===== src/rtl/div_unit.sv =====
// Multicycle restoring shift-subtract divider for DIV/DIVU.
// Produces one quotient bit per cycle. Quotient goes to lo_out and remainder to hi_out. A zero divisor is flagged and not computed.
module div_unit #(
    parameter int WIDTH = 32
) (
    input  logic             clk,
    input  logic             reset,
    input  logic             start,
    input  logic             is_signed,
    input  logic [WIDTH-1:0] a_in,
    input  logic [WIDTH-1:0] b_in,
    output logic             busy,
    output logic             done,
    output logic             div_zero,
    output logic [WIDTH-1:0] hi_out,
    output logic [WIDTH-1:0] lo_out
);

    localparam int CW = $clog2(WIDTH);
    localparam logic [CW-1:0]    LAST_ITER = CW'(WIDTH - 1);
    localparam logic [WIDTH-1:0] ONE       = WIDTH'(1);

    typedef enum logic [1:0] {
        IDLE = 2'd0,
        CALC = 2'd1,
        FIX  = 2'd2
    } state_t;

    state_t           state_q, state_d;
    logic [CW-1:0]    count_q, count_d;
    logic [WIDTH-1:0] acc_q, acc_d;
    logic [WIDTH-1:0] quo_q, quo_d;
    logic [WIDTH-1:0] dvs_q, dvs_d;
    logic [WIDTH-1:0] hi_q, hi_d;
    logic [WIDTH-1:0] lo_q, lo_d;
    logic             q_neg_q, q_neg_d;
    logic             r_neg_q, r_neg_d;
    logic             done_q, done_d;
    logic             dz_q, dz_d;

    logic [WIDTH-1:0] a_mag;
    logic [WIDTH-1:0] b_mag;
    logic [WIDTH:0]   acc_shift;
    logic [WIDTH:0]   trial;

    // abs(most-negative) wraps to itself, which is the correct unsigned magnitude
    assign a_mag = (is_signed && a_in[WIDTH-1]) ? (~a_in + ONE) : a_in;
    assign b_mag = (is_signed && b_in[WIDTH-1]) ? (~b_in + ONE) : b_in;

    // The dividend register shifts its MSB into the partial remainder.
    // Quotient bits fill the dividend register from the bottom.
    assign acc_shift = {acc_q, quo_q[WIDTH-1]};
    assign trial     = acc_shift - {1'b0, dvs_q};

    always_comb begin
        state_d = state_q;
        count_d = count_q;
        acc_d   = acc_q;
        quo_d   = quo_q;
        dvs_d   = dvs_q;
        hi_d    = hi_q;
        lo_d    = lo_q;
        q_neg_d = q_neg_q;
        r_neg_d = r_neg_q;
        done_d  = 1'b0;
        dz_d    = 1'b0;

        case (state_q)
            IDLE: begin
                if (start) begin
                    if (b_in == '0) begin
                        dz_d = 1'b1;
                    end else begin
                        quo_d   = a_mag;
                        dvs_d   = b_mag;
                        acc_d   = '0;
                        count_d = '0;
                        q_neg_d = is_signed & (a_in[WIDTH-1] ^ b_in[WIDTH-1]);
                        r_neg_d = is_signed & a_in[WIDTH-1];
                        state_d = CALC;
                    end
                end
            end
            CALC: begin
                if (!trial[WIDTH]) begin
                    acc_d = trial[WIDTH-1:0];
                    quo_d = {quo_q[WIDTH-2:0], 1'b1};
                end else begin
                    acc_d = acc_shift[WIDTH-1:0];
                    quo_d = {quo_q[WIDTH-2:0], 1'b0};
                end
                count_d = count_q + CW'(1);
                if (count_q == LAST_ITER) begin
                    state_d = FIX;
                end
            end
            FIX: begin
                lo_d    = q_neg_q ? (~quo_q + ONE) : quo_q;
                hi_d    = r_neg_q ? (~acc_q + ONE) : acc_q;
                done_d  = 1'b1;
                state_d = IDLE;
            end
            default: begin
                state_d = IDLE;
            end
        endcase
    end

    always_ff @(posedge clk or negedge reset) begin
        if (!reset) begin
            state_q <= IDLE;
            count_q <= '0;
            acc_q   <= '0;
            quo_q   <= '0;
            dvs_q   <= '0;
            hi_q    <= '0;
            lo_q    <= '0;
            q_neg_q <= 1'b0;
            r_neg_q <= 1'b0;
            done_q  <= 1'b0;
            dz_q    <= 1'b0;
        end else begin
            state_q <= state_d;
            count_q <= count_d;
            acc_q   <= acc_d;
            quo_q   <= quo_d;
            dvs_q   <= dvs_d;
            hi_q    <= hi_d;
            lo_q    <= lo_d;
            q_neg_q <= q_neg_d;
            r_neg_q <= r_neg_d;
            done_q  <= done_d;
            dz_q    <= dz_d;
        end
    end

    assign busy     = (state_q == CALC) || (state_q == FIX);
    assign done     = done_q;
    assign div_zero = dz_q;
    assign hi_out   = hi_q;
    assign lo_out   = lo_q;

endmodule


===== config.mk =====
export PLATFORM = asap7
export DESIGN_NAME = div_unit
export DESIGN_NICKNAME = d
export VERILOG_FILES = /design/src/rtl/div_unit.sv
export SDC_FILE = /design/constraint.sdc
export NUM_CORES = 1
export LEC_CHECK = 0
export BUFFER_PORTS_ARGS = -buffer_cell BUFx2_ASAP7_75t_R
export CORE_MARGIN = 1
export CORE_UTILIZATION = 35
export CORNER = BC
export CTS_CLUSTER_SIZE = 30
export DETAILED_ROUTE_END_ITERATION = 10
export GPL_TIMING_DRIVEN = 0
export PLACE_DENSITY_LB_ADDON = 0.08
export SLEW_MARGIN = 10
export SYNTH_ARGS = -nofsm -noshare
export SYNTH_HDL_FRONTEND = slang
export SYNTH_SLANG_ARGS = --single-unit

===== constraint.sdc =====
# times in ps, capacitances in fF
create_clock -name clk -period 451 [get_ports clk]
set_input_delay 45.1 -clock clk [delete_from_list [all_inputs] [get_ports clk]]
set_output_delay 45.1 -clock clk [all_outputs]
set_load 1 [all_outputs]

---- After elaboration in Yosys (flattened, before gate mapping) ----
Index checks and enable logic that the tools add are counted.
word-level totals
  flip-flop bits (word level) ............. 171
  output and inout bits ................... 67
operators by class
  add/sub/neg operators ................... 6
  equality and inequality tests ........... 6
  mux-type cells .......................... 23
  bitwise operators ....................... 8
  reduce and logical (&&, ||, !) cells .... 9
operator list
  kind                                                                   number
  32-bit 2-to-1 mux                                                      9
  32-bit by 1-bit adder with 32-bit output, second input constant        4
  32-bit inverter                                                        4
  32-bit one-hot mux with 2 select lines                                 2
  33-bit by 32-bit subtractor with 33-bit output                         1
  32-bit zero test                                                       1
  5-bit 2-to-1 mux                                                       2
  5-bit one-hot mux with 2 select lines                                  1
  3-bit AND reduction                                                    3
  2-bit 2-to-1 mux                                                       3
  2-bit inequality test, second input constant                           3
  5-bit by 1-bit adder with 5-bit output, second input constant          1
  5-bit equality test, second input constant                             1
  1-bit 2-to-1 mux                                                       5
  2-bit one-hot mux with 2 select lines                                  1
  1-bit AND                                                              2
  2-bit by 1-bit equality test with 1-bit output, second input constant  1
  2-bit equality test, second input constant                             1
  1-bit logical AND                                                      2
  2-bit zero test                                                        1
  2-bit nonzero test                                                     1
  1-bit logical OR                                                       1
  1-bit inverter                                                         1
  1-bit XOR                                                              1

---- Logic depth before layout (Yosys ltp) ----
Gate-level depths: netlist of the first run.
  depth after elaboration ................. 6
  gate-level depth with buffers ........... 13

---- Least setup slack after synthesis of the first run ----
OpenSTA, ideal clock, no wires.
  path kind ............................... in2reg
  from .................................... input port b_in[4]
  to ...................................... register quo_q[5]
  data arrival time ....................... 338.5 ps
  required time ........................... 435.9 ps
  setup slack ............................. 97.4 ps
  cell stages on the path ................. 10
  buffers on the path ..................... 2
  cell sequence ........................... OR5x1 OR5x1 OR4x1 OR5x1 OR4x1 BUFx3 AO21x1 BUFx3 OA211x2 AOI21x1
on the way
  cells in the longest elaborated chain, start to end .. 3
ends and longest elaborated chain
  element                          RTL line  text
  from (decl)                      11        input logic [WIDTH-1:0] b_in,
  32-bit zero test                 71        if (b_in == '0) begin
  2-bit inequality test (no line)  -
  3-bit AND reduction (no line)    -
  to (signal assigned)             126       quo_q <= quo_d;
  to (decl)                        32        logic [WIDTH-1:0] quo_q, quo_d;
Every way passes these cells.
A chain may end at the register's enable or synchronous reset.

---- Worst setup path in the final report of the first run ----
  from .................................... register acc_q[0]
  to ...................................... register acc_q[7]
on the way
  cells in the longest elaborated chain, start to end .. 3
ends and longest elaborated chain
  element                                         RTL line  text
  from (decl)                                     31        logic [WIDTH-1:0] acc_q, acc_d;
  from (signal assigned)                          113       acc_q <= '0;
  from (signal assigned)                          125       acc_q <= acc_d;
  33-bit by 32-bit subtractor with 33-bit output  53        assign trial = acc_shift - {1'b0, dvs_q};
  32-bit 2-to-1 mux                               85        if (!trial[WIDTH]) begin
  32-bit one-hot mux with 2 select lines          68        case (state_q)
Every way passes these cells.

==> flow_summary.json, run 1 <==
{
  "grt_max_degree": 64,
  "wl_per_cell_microns": 2.58,
  "grt_setup_unrepaired": "no",
  "leakage_nw": 129,
  "drv_slew": 0,
  "post-place-ws_ps": 49.9,
  "grt_usage_pct": 9.63,
  "yosysSeqAreaShare_pct": 33.9,
  "min_period_ps": 377,
  "crit_buf_inv": 4,
  "dr.pass1.iters": 4,
  "crit_required_ps": 496,
  "htree_num_levels": 4,
  "fin_area_sq_um": 221,
  "placed_area_sq_um": 214,
  "cts_root_buf": "BUFx8",
  "p_per_area_nw_per_um2": 23200,
  "synth_seq_cells": 171,
  "numCtsBuffers": 17,
  "synth_cells": 1454,
  "initialDrtViolationCount": 292,
  "min_path_type": "primary input to flop",
  "area_growth_pct": 15.9,
  "nets": 1850,
  "gp_congestion": 0.573,
  "status": "completed",
  "fin_worst_skew_ps": 7.59,
  "slowest_delay_ps": 38,
  "cp_cell_sequence": "BUFx2 > INVx1 > FAx1 > INVx1 > MAJx2 > MAJx2 > AO21x1 > AOI221x1 > OA31x2 > XNOR2x2 > BUFx2 > OAI21x1 > AO32x1",
  "wl_m2_microns": 2200,
  "core_sq_um": 542,
  "syn_area_per_cell_sq_um": 0.131,
  "max_slew_margin_pct": 55.5,
  "yosysWarnings": 1,
  "cts_hold_buffers": 2,
  "diodes": 0,
  "ant_nets": 0,
  "cap_violations": 0,
  "dr.max_layer_used": "M5",
  "cts_tree": "done",
  "die_w_microns": 25.4,
  "netlist_area_sq_um": 191,
  "fin_crit_sh_pct": 83.7,
  "fillers": 2918,
  "die_area_sq_um": 643,
  "viasPerCell": 7.32,
  "die_height_microns": 25.4,
  "rows": 86,
  "fmax_mhz": 2650,
  "clk_latency_ps": 65,
  "drive_above_1_share_pct": 39.2,
  "overflow": 0,
  "dp_hpwl_microns": 4130,
  "clk_pin_slew_ps": 11,
  "grt_pass1_wl_microns": 7560,
  "grt_pass1_vias": 12987,
  "worst_pin_slew_ps": 142,
  "wl_m3_microns": 2450,
  "cts_sinks": 171,
  "setup_violations": 0,
  "crit_type": "flop to flop",
  "cts_setup_buffers": 0,
  "final_util_pct": 40.9,
  "cts_resized": 0,
  "path_delay_family": "compound AO/OA/AOI/OAI gates",
  "setup.reg_to_reg.worst_slack_ps": 74,
  "cp_max_fo": 10,
  "cts_buffer_depth": 2,
  "vias": 14391,
  "end_kind": "flop",
  "crit_path_start_kind": "flop",
  "hold_violations": 0,
  "tns_ps": 0,
  "synth_cell_types": 38,
  "slowest_stage": "DFFASRHQNx1",
  "start_util_pct": 35.3,
  "io_pins": 135,
  "dr_wl_m4_microns": 313,
  "drc": 0,
  "arrival_ps": 423,
  "wirelength_microns": 5070,
  "io_buffers": 134,
  "fin_ws_ps": 73.5,
  "ir_drop_uv": 5830
}
[Yosys cell counts]
cell / n / area [sq um]
AO21x1: 179 / 15.7
DFFASRHQNx1: 171 / 64.8
INVx1: 158 / 6.91
AND2x2: 120 / 10.5
XNOR2x2: 119 / 19.1
OA21x2: 91 / 9.29
BUFx2: 78 / 5.69
NAND2x1: 77 / 6.74
OR3x1: 74 / 6.47
AND3x1: 61 / 5.34
OAI21x1: 47 / 5.48
XOR2x2: 41 / 6.58
AO32x1: 40 / 4.67
OA211x2: 38 / 4.43
OR2x2: 24 / 2.10
AND4x1: 17 / 1.74
AOI21x1: 16 / 1.87
NOR2x1: 16 / 1.40
OR4x1: 12 / 1.22
AO22x1: 10 / 1.31
MAJx2: 10 / 1.31
AOI22x1: 9 / 1.31
AO221x1: 8 / 1.17
AOI211x1: 7 / 1.22
BUFx3: 5 / 0.437
OR5x1: 5 / 0.583
AOI221x1: 4 / 0.816
NAND3x1: 3 / 0.481
OA31x2: 3 / 0.656
AND5x1: 2 / 0.233
OA22x2: 2 / 0.292
AO211x2: 1 / 0.233
AO222x2: 1 / 0.175
AO31x2: 1 / 0.233
FAx1: 1 / 0.204
NOR3x1: 1 / 0.160
OAI22x1: 1 / 0.146
TIEHIx1: 1 / 0.0437
[through the flow]
stage               hold WS [ps]  instances  total power (W)
floorplan                   28.2       1624          0.00398
global placement            43.7       1930          0.00445
detailed placement          43.8       1932          0.00445
CTS                         2.06       1966          0.00514
global route                3.16       1966          0.00532
finish                      4.28       1966          0.00512
[where the power goes]
group	internal (W)	switching (W)	leakage, nW
clock network	0.000418	0.000265	7.05
logic	0.00177	0.00157	103
registers	0.000849	0.000253	19.1
total	0.00303	0.00209	129
[sequential cells by signal, indices dropped and copies added, names as in the netlist]
register and cells:
acc_q 32, dvs_q 32, hi_out 32, lo_out 32, quo_q 32, count_q 5, state_q 2, div_zero 1
done 1, q_neg_q 1, r_neg_q 1
[layout make-up]
cell class                      instances  area (sq um)  area share, %
Tie cell                              171          7.48           3.38
Multi-Input combinational cell       1041           113           51.1
Timing Repair Buffer                  138          10.6           4.78
Inverter                              158          6.91           3.12
Buffer                                 83          6.12           2.77
Tap cell                              172          5.02           2.27
Sequential cell                       171          64.8           29.3
Clock inverter                         10         0.904          0.408
Clock buffer                           22          6.36           2.87
[routing by layer]
layer | track usage [%] | up-vias
M7 | 0 | -
M6 | 0 | 0
M5 | 1.98 | 0
M4 | 2.48 | 86
M3 | 19.1 | 581
M2 | 23.3 | 8247
M1 | - | 5477
[logic make-up (layout without fill, tap and decap cells)]
family                     Yosys count  after routing  synth area share, %
and+or+nand+nor                    412            412                 19.4
DFF                                171            171                 33.9
other                                1            171               0.0229
buffers and inverters              241            411                 6.82
AOI/OAI and AO/OA                  458            458                 25.6
adders and majority gates           11             11                0.794
xor gates and xnor gates           160            160                 13.4
[final timing paths]
check,startpoint,endpoint,cells after the start
hold / removal,b_in[31],dvs_q[31],2
setup reg to reg,acc_q[0],acc_q[7],13
min in group asynchronous,reset,lo_out[10],2
max in group asynchronous,reset,dvs_q[8],4
setup / recovery,acc_q[0],acc_q[7],13
hold reg to reg,hi_out[25],hi_out[25],1
[cells in the final DEF, fill, tap and decap left out, types with 4 or more instances in the layout]
| master | instances |
|---|---|
| OAI21x1 | 47 |
| XOR2x2 | 41 |
| OR2x2 | 24 |
| AO21x1 | 179 |
| OA21x2 | 91 |
| AOI221x1 | 4 |
| AOI21x1 | 16 |
| OR5x1 | 5 |
| XNOR2x2 | 119 |
| AND3x1 | 61 |
| NOR2x1 | 16 |
| NAND2x1 | 77 |
| AO32x1 | 40 |
| AOI211x1 | 7 |
| AO22x1 | 10 |
| OR3x1 | 74 |
| AO221x1 | 8 |
| INVx5 | 5 |
| TIEHIx1 | 171 |
| DFFASRHQNx1 | 171 |
| MAJx2 | 10 |
| INVx1 | 158 |
| OR4x1 | 12 |
| OA211x2 | 38 |
| BUFx3 | 5 |
| AOI22x1 | 9 |
| AND4x1 | 17 |
| AND2x2 | 120 |
| BUFx16f | 18 |
| BUFx2 | 213 |
(Power assumes the default switching activity.)
==> run 2, diff against run 1 <==
Clock period 451 ps to 320 ps, I/O delays scaled along.
==> flow_summary.json, run 2 (synthesis results as in run 1) <==
{
  "grt_usage_pct": 9.82,
  "cts_buffer_depth": 2,
  "dr.pass1.iters": 4,
  "vias": 14726,
  "numCtsBuffers": 17,
  "swShare_pct": 40.7,
  "final_common_cell": "BUFx2",
  "die_w_microns": 25.4,
  "dp_hpwl_microns": 4130,
  "final_cell_mix": "BUFx2 (227), AO21x1 (176), DFFASRHQNx1 (171), TIEHIx1 (171), INVx1 (156)",
  "min_path_type": "primary input to flop",
  "crit_path_frequent_cell": "MAJx2",
  "p_clk_share_pct": 12.6,
  "fin_ws_ps": 0.144,
  "crit_required_ps": 374,
  "cts_tree": "done",
  "initialDrtViolationCount": 280,
  "min_period_ps": 320,
  "gp_congestion": 0.567,
  "hold_slack_ps": 2.26,
  "die_height_microns": 25.4,
  "fin_worst_skew_ps": 9.44,
  "wl_m2_microns": 2210,
  "sequentialPowerShare_pct": 20.7,
  "diodes": 0,
  "p_comb_share_pct": 66.7,
  "cp_cell_sequence": "FAx1 > INVx1 > MAJx2 > MAJx2 > AO21x2 > AOI221x1 > OA31x2 > XNOR2x2 > BUFx6f > OR3x1 > AO32x1",
  "fillers": 2898,
  "p_int_w": 0.00446,
  "wirelength_microns": 5180,
  "slowest_stage": "DFFASRHQNx1",
  "slowest_delay_ps": 55,
  "area_growth_pct": 19.7,
  "post-place-ws_ps": -58.8,
  "status": "completed",
  "setup.reg_to_reg.worst_slack_ps": 0.1,
  "leakage_nw": 135,
  "grt_pass1_wl_microns": 7720,
  "p_sw_w": 0.00305,
  "p_per_area_nw_per_um2": 32800,
  "htree_num_levels": 4,
  "start_util_pct": 35.3,
  "grt_pass1_vias": 13162,
  "cap_violations": 0,
  "nets": 1904,
  "arrival_ps": 374,
  "fin_crit_sh_pct": 100,
  "core_sq_um": 542,
  "wl_per_cell_microns": 2.56,
  "drc": 0,
  "die_area_sq_um": 643,
  "grt_setup_unrepaired": "yes",
  "cts_root_buf": "BUFx8",
  "wl_m3_microns": 2560,
  "cp_max_fo": 5,
  "drive_above_1_share_pct": 41.9,
  "fmax_mhz": 3130,
  "rows": 86,
  "dr_wl_m4_microns": 311,
  "max_slew_margin_pct": 54.7,
  "grt_max_degree": 63,
  "viasPerCell": 7.29,
  "setup_violations": 0,
  "tns_ps": 0,
  "cts_sinks": 171,
  "io_pins": 135,
  "crit_type": "flop to flop",
  "placed_area_sq_um": 215,
  "clk_latency_ps": 66,
  "ant_nets": 0,
  "fin_area_sq_um": 229,
  "overflow": 0,
  "ir_drop_uv": 8410,
  "crit_path_start_kind": "flop",
  "hold_violations": 0,
  "drv_slew": 0,
  "clk_pin_slew_ps": 11,
  "worst_pin_slew_ps": 145,
  "io_buffers": 134,
  "end_kind": "flop"
}
[run 2: changes by cell type in the layout (fill, tap and decap cells not counted), sizes merged]
cell,delta
BUF,+52
CKINVDC,+5
INV,-4
XNOR2,+1
[run 2: routing by layer]
metal,vias up,part of all wire (%),track usage [%]
M1,5585,-,-
M2,8446,43,23.6
M3,607,49,19.9
M4,88,6.0,2.11
M5,0,1.8,2.08
M6,0,0,0
M7,-,0,0
[run 2: timing repair]
action / 4_1_cts / 5_1_grt
endpoints found under the hold margin: 77 / 1
cloned: 5 / 0
setup endpoints to repair: 49 / 53
hold buffers: 27 / 1
resized for setup: 44 / 6
setup buffers: 15 / 7
pin swaps: 7 / 15
[run 2: metrics by stage]
stage,utilization [%],total power [W],std cells
floorplan,-,0.00563,1624
global placement,39.4,0.00628,1930
detailed placement,39.6,0.00630,1933
CTS,42.1,0.00753,2012
global route,42.2,0.00779,2020
finish,42.2,0.00751,2020
[run 2: critical path, delay by kind of cell (launching register included)]
kind | cells | cell delay, ps
buffers and inverters | 2 | 29
XOR/XNOR | 1 | 37
AND/OR/NAND/NOR | 1 | 20
adder cells (fa/ha/maj) | 3 | 71
flip-flops | 1 | 55
AO/OA/AOI/OAI | 4 | 94
[run 2: power groups by stage]
stage | Clock (W) | Combinational [W] | Sequential (W)
after floorplan | 0 | 0.00413 | 0.00150
after global placement | 0 | 0.00471 | 0.00157
after detailed placement | 0 | 0.00473 | 0.00157
after CTS | 0.000965 | 0.00501 | 0.00155
after global routing | 0.000993 | 0.00522 | 0.00157
final | 0.000948 | 0.00501 | 0.00155
[run 2: final timing paths]
kind | from | endpoint | cells past startpoint
setup reg to reg | dvs_q[1] | acc_q[20] | 11
hold / removal | b_in[17] | dvs_q[17] | 3
max in group asynchronous | reset | count_q[1] | 5
hold reg to reg | hi_out[25] | hi_out[25] | 1
setup / recovery | dvs_q[1] | acc_q[20] | 11
min in group asynchronous | reset | hi_out[10] | 4
[run 2: final cells by class]
| type | instances | area (sq um) | share of cell area, % |
|---|---|---|---|
| clock buffers | 21 | 5.96 | 2.61 |
| tie cells | 171 | 7.48 | 3.27 |
| flip-flops and latches | 171 | 64.8 | 28.3 |
| inverters | 158 | 6.97 | 3.05 |
| well taps | 172 | 5.02 | 2.19 |
| multi-input cells | 1042 | 114 | 49.8 |
| repair buffers | 191 | 15.3 | 6.69 |
| clock inverters | 11 | 2.22 | 0.969 |
| plain buffers | 83 | 6.93 | 3.03 |
